===== src/rtl/data_memory_block.sv =====
// rtl/data_memory_block.sv - DM pipeline stage: 256x8 data RAM plus registered EX/memory result mux.
// Optional MEM_CLEAR_ON_RESET_EN: reset also zeroes every RAM word.
module data_memory_block #(
  parameter int DATA_W = 8,
  parameter int ADDR_W = 8,
  parameter int DEPTH  = 1 << ADDR_W
) (
  input  logic              clk,
  input  logic              reset,
  input  logic [DATA_W-1:0] ans_ex,
  input  logic [DATA_W-1:0] DM_data,
  input  logic              mem_rw_ex,
  input  logic              mem_en_ex,
  input  logic              mem_mux_sel_dm,
  output logic [DATA_W-1:0] ans_dm
);

  logic [DATA_W-1:0] ex_out;
  logic [DATA_W-1:0] dm_out;
  logic [DATA_W-1:0] mem [0:DEPTH-1];
  logic [ADDR_W-1:0] addr;
  logic              wr_en;
  logic              rd_en;

  // Upper ans_ex bits are ignored so addresses wrap when ADDR_W < DATA_W.
  assign addr  = ans_ex[ADDR_W-1:0];
  assign wr_en = mem_en_ex & mem_rw_ex;
  assign rd_en = mem_en_ex & ~mem_rw_ex;

  always_ff @(posedge clk) begin
    if (reset) begin
      ex_out <= '0;
      dm_out <= '0;
    end else begin
      ex_out <= ans_ex;
      if (rd_en) begin
        dm_out <= mem[addr];
      end
    end
  end

`ifdef MEM_CLEAR_ON_RESET_EN
  always_ff @(posedge clk) begin
    if (reset) begin
      for (int i = 0; i < DEPTH; i++) begin
        mem[i] <= '0;
      end
    end else if (wr_en) begin
      mem[addr] <= DM_data;
    end
  end
`else
  // No reset on the array so it can map onto block RAM.
  always_ff @(posedge clk) begin
    if (!reset && wr_en) begin
      mem[addr] <= DM_data;
    end
  end
`endif

  assign ans_dm = mem_mux_sel_dm ? dm_out : ex_out;

endmodule


===== config.mk =====
export PLATFORM = asap7
export DESIGN_NAME = data_memory_block
export DESIGN_NICKNAME = d
export VERILOG_FILES = /design/src/rtl/data_memory_block.sv
export SDC_FILE = /design/constraint.sdc
export NUM_CORES = 2
export LEC_CHECK = 0
export BUFFER_PORTS_ARGS = -buffer_cell BUFx3_ASAP7_75t_R
export CAP_MARGIN = 20
export CORE_MARGIN = 1.5
export CORE_UTILIZATION = 30
export CORNER = BC
export CTS_CLUSTER_DIAMETER = 30
export DETAILED_ROUTE_END_ITERATION = 10
export PLACE_DENSITY = 0.45
export SLEW_MARGIN = 20
export SYNTH_ARGS = -nofsm -noshare
export SYNTH_HDL_FRONTEND = slang
export SYNTH_SLANG_ARGS = --single-unit

===== constraint.sdc =====
# times in ps, capacitances in fF
create_clock -name clk -period 637 [get_ports clk]
set_input_delay 95.55 -clock clk [delete_from_list [all_inputs] [get_ports clk]]
set_output_delay 95.55 -clock clk [all_outputs]
set_load 1 [all_outputs]

* Word-level counts from Yosys, hierarchy flattened
Memories as Yosys holds them, arrays and structs flattened. A register that Yosys moved wholly into a read port is not among the register bits.
Cells that the tools add are included.
Widths: inputs -> output; s select.
** Word-level totals
- Register bits :: 8
- RAM bits :: 2048
- Bits of input ports :: 21
- Output and inout bits :: 8
- Word-level logic and storage cells :: 10
- Memories kept :: 1
** Memories
- mem :: depth 256, width 8, read ports 1, clocked after memory_dff 1, wr ports 1, line 20 : logic [DATA_W-1:0] mem [0:DEPTH-1];
** Cells by class
- Multiplexer cells :: 3
- Bitwise gates (word level) :: 3
- Reductions and logical operators :: 2
** Operator list (number)
- $mux 8 :: 1
- $and 1x1->1 :: 2
- $mux 1 :: 2
- $logic_and 1x1->1 :: 1
- $logic_not 1->1 :: 1
- $not 1->1 :: 1

* Longest topological paths before layout
- Depth after elaboration :: 4
- Mapped depth :: 12
- Gate-level depth less buffers :: 8

* Worst setup path after synthesis
Ideal clock, no wire load.
- Kind :: input-to-reg
- Start point :: input port ans_ex[1]
- End point :: register dm_out[2], read port of mem
- Setup time :: 10.1 ps
- Arrival time :: 313.5 ps
- Data required time :: 626.9 ps
- Setup slack :: 313.4 ps
- Cell stages on the path :: 11
- Path buffers :: 5
- Cells stage by stage :: BUFx6f -> BUFx12f -> BUFx6f -> BUFx2 -> BUFx2 -> OA211x2 -> OR5x1 -> AND5x1 -> AO21x1 -> OR4x1 -> OA211x2
** RTL lines
- start, declared :: line 10 : input logic [DATA_W-1:0] ans_ex,
- end, declared :: line 19 : logic [DATA_W-1:0] dm_out;

==> flow_metrics.py <==
metrics = {
    "worst_setup_path": {
        "endpoint_kind": "flop",
        "cp_max_fo": 62,
        "critPathRequiredTime_ps": 731,
        "crit_path_cell_trace": "BUFx12 > BUFx6f > BUFx16f > BUFx3 > OA211x2 > OR3x1 > AND3x1 > OA33x2 > AND2x2 > AO221x1",
        "critPathTopFamily": "buffers and inverters",
        "critPathKind": "in -> reg",
        "critPathMaxStageDelay_ps": 50,
        "rr_startpoint": "mem[99][0]",
        "cp_slowest_cell": "BUFx3",
        "path_buf_inv": 4,
        "startpoint": "ans_ex[1]",
        "start_kind": "primary input",
        "arrival_ps": 508,
    },
    "power": {
        "power.internal_mw": 8.51,
        "p_seq_frac": 0.470,
        "max-vdd-ir-drop_uv": 4210,
        "pwr-share-comb": 0.091,
        "swShare": 0.228,
        "clkPwrFrac": 0.439,
        "power_density_nw_per_um2": 7700,
        "leakage_nw": 936,
        "p_sw_mw": 2.52,
        "design_power_total_mw": 11.0,
    },
    "route": {
        "drt-wirelength-per-cell_um": 3.35,
        "drt_wl_total_um": 38600,
        "viasPerCell": 8.34,
        "drcViolationCount": 0,
        "ant_nets": 0,
        "drt_first_pass_iters": 4,
        "drt_iter0_markers": 2351,
        "num_vias": 96246,
    },
    "synthesis": {
        "synth_xor_area_frac": 0,
        "synthCells": 11484,
        "yosys_warnings": 1,
        "yosysUniqueCellTypes": 32,
        "synth_top_flop_cell": "DFFHQNx1",
        "ys_ff_latch": 2064,
        "yosys.area_share.simple": 0.253,
        "synth_compound_area_frac": 0.228,
        "async_reset_ff_frac": 0,
        "syn_area_um2": 1410,
        "syn_area_per_cell_um2": 0.123,
        "yosysSeqAreaShare": 0.427,
        "syn-num-nets": 11505,
        "synthAdderAreaFrac": 0,
        "synth_comb_area_leader": "simple AND/OR/NAND/NOR gates",
    },
    "timing": {
        "rsz0062_at_grt": "false",
        "timing.final.crit_share": 0.650,
        "worst_slew_pin_slew_ps": 307,
        "setup_tns_ps": 0,
        "hold_violations": 0,
        "period_needed_ps": 414,
        "worst_slack_ps": 223,
        "setup_viol": 0,
        "fmax_mhz": 2420,
        "timing.slew.headroom": 0.0422,
        "skew_ps": 14.4,
        "drv_slew": 0,
    },
    "die": {
        "num_rows": 253,
        "io_pins": 29,
        "start_util": 0.301,
        "die_h_um": 71.5,
        "core-area_um2": 4680,
        "die_area_um2": 5110,
        "die_w_um": 71.5,
    },
    "global_route": {
        "grt.overflow.total": 0,
        "grt_pass1_wl_um": 54400,
        "grt_pass1_vias": 82001,
        "grt_max_degree": 90,
        "grtUsageTotal": 0.0868,
    },
    "clock_network": {
        "holdBufCountCts": 9,
        "ctsResizeCount": 0,
        "clk_pin_slew_worst_paths_ps": 14,
        "cts_tree": "done",
        "worstSkewPairLatency_ps": 110,
        "cts_buffers": 117,
        "htreeDepth": 3,
        "cts.sinks": 2064,
        "clock-root-buffer": "BUFx16f",
        "postCtsSetupRepairBufs": 0,
        "ctsLongestPathBuffers": 4,
    },
    "placement": {
        "place_congestion": 0.559,
        "dp_cells": 11308,
        "port_buffers": 28,
        "placed_area_um2": 1370,
        "hpwl_um": 23500,
        "dp_slack_ps": 126,
    },
    "worst_hold_path": {
        "hold_class": "in -> reg",
        "min-delay-start": "DM_data[4]",
    },
    "flow_run": {
        "timing.max_cap.violations": 0,
    },
    "finish": {
        "final_common_cell": "DFFHQNx1",
        "final_cells": 11536,
        "area_growth_pct": 1.80,
        "antenna_cells": 0,
        "fin_area_um2": 1430,
        "fin_nets": 10703,
        "mostFrequentLayoutCells": "DFFHQNx1, AO21x1, NOR2x1, NAND2x1, INVx1",
        "fillers": 20496,
        "drive_gt1_frac": 0.163,
    },
    "outcome": {
        "status": "finished, final reports clean",
    },
}
==> logic make-up after synthesis <==
logic type	after synthesis
AO/OA/AOI/OAI	3244
AND/OR/NAND/NOR	4042
flip-flops	2064
buffers and inverters	2134
==> final cells by class <==
type | instances | area, µm² | area share
well taps | 761 | 22.2 | 0.0155
clock inverters | 30 | 2.95 | 0.00205
flip-flops and latches | 2064 | 602 | 0.420
repair buffers | 189 | 21.8 | 0.0152
multi-input cells | 7286 | 677 | 0.472
clock buffers | 182 | 62.8 | 0.0438
inverters | 1024 | 44.9 | 0.0313
==> power by group through the flow <==
stage                     Combinational, mW  Clock [mW]  Sequential [mW]
after floorplan                       0.851           0             5.36
after global routing                   1.05        5.04             5.19
after global placement                0.995           0             5.37
after CTS                              1.00        4.89             5.20
final                                  1.00        4.84             5.19
after detailed placement              0.996           0             5.37
==> Yosys cell counts, drive strengths merged, types with 21 or more instances <==
cell	instances	share of area
OR3	381	0.024
AO21	2045	0.13
AND3	504	0.031
BUF	1110	0.060
NAND2	1110	0.069
OA211	1005	0.083
INV	1024	0.032
OA21	81	0.0059
NOR2	1833	0.11
AND4	21	0.0015
DFFHQN	2064	0.43
OA33	80	0.0083
AND2	153	0.011
OR4	25	0.0018
==> metal layers <==
layer	wire (µm)	vias to the layer above	global-route usage
M1	-	36356	-
M7	0	-	0
M5	495	4	0.00918
M2	16800	55199	0.215
M3	18700	4405	0.179
M6	1	0	0
M4	2720	282	0.0169
==> state kept, by name, indices dropped and copies added, names as in the netlist <==
signal / flops
dm_out: 8
ex_out: 8
mem: 2048
==> path summary, 6_finish.rpt <==
path,to,slack (ps),cells after the start
worst min register to register,mem[53][2],45,2
worst min-delay path,mem[209][4],20,2
worst max-delay path,dm_out[5],223,10
worst max register to register,dm_out[0],393,8
==> stage by stage <==
step / utilization / hold slack, ps
after floorplan: - / 43.6
after global placement: 0.292 / 44.6
after detailed placement: 0.292 / 44.5
after CTS: 0.306 / 0.436
after global routing: 0.307 / 4.53
final: 0.307 / 20.5
Power figures use the tool's default switching activity.
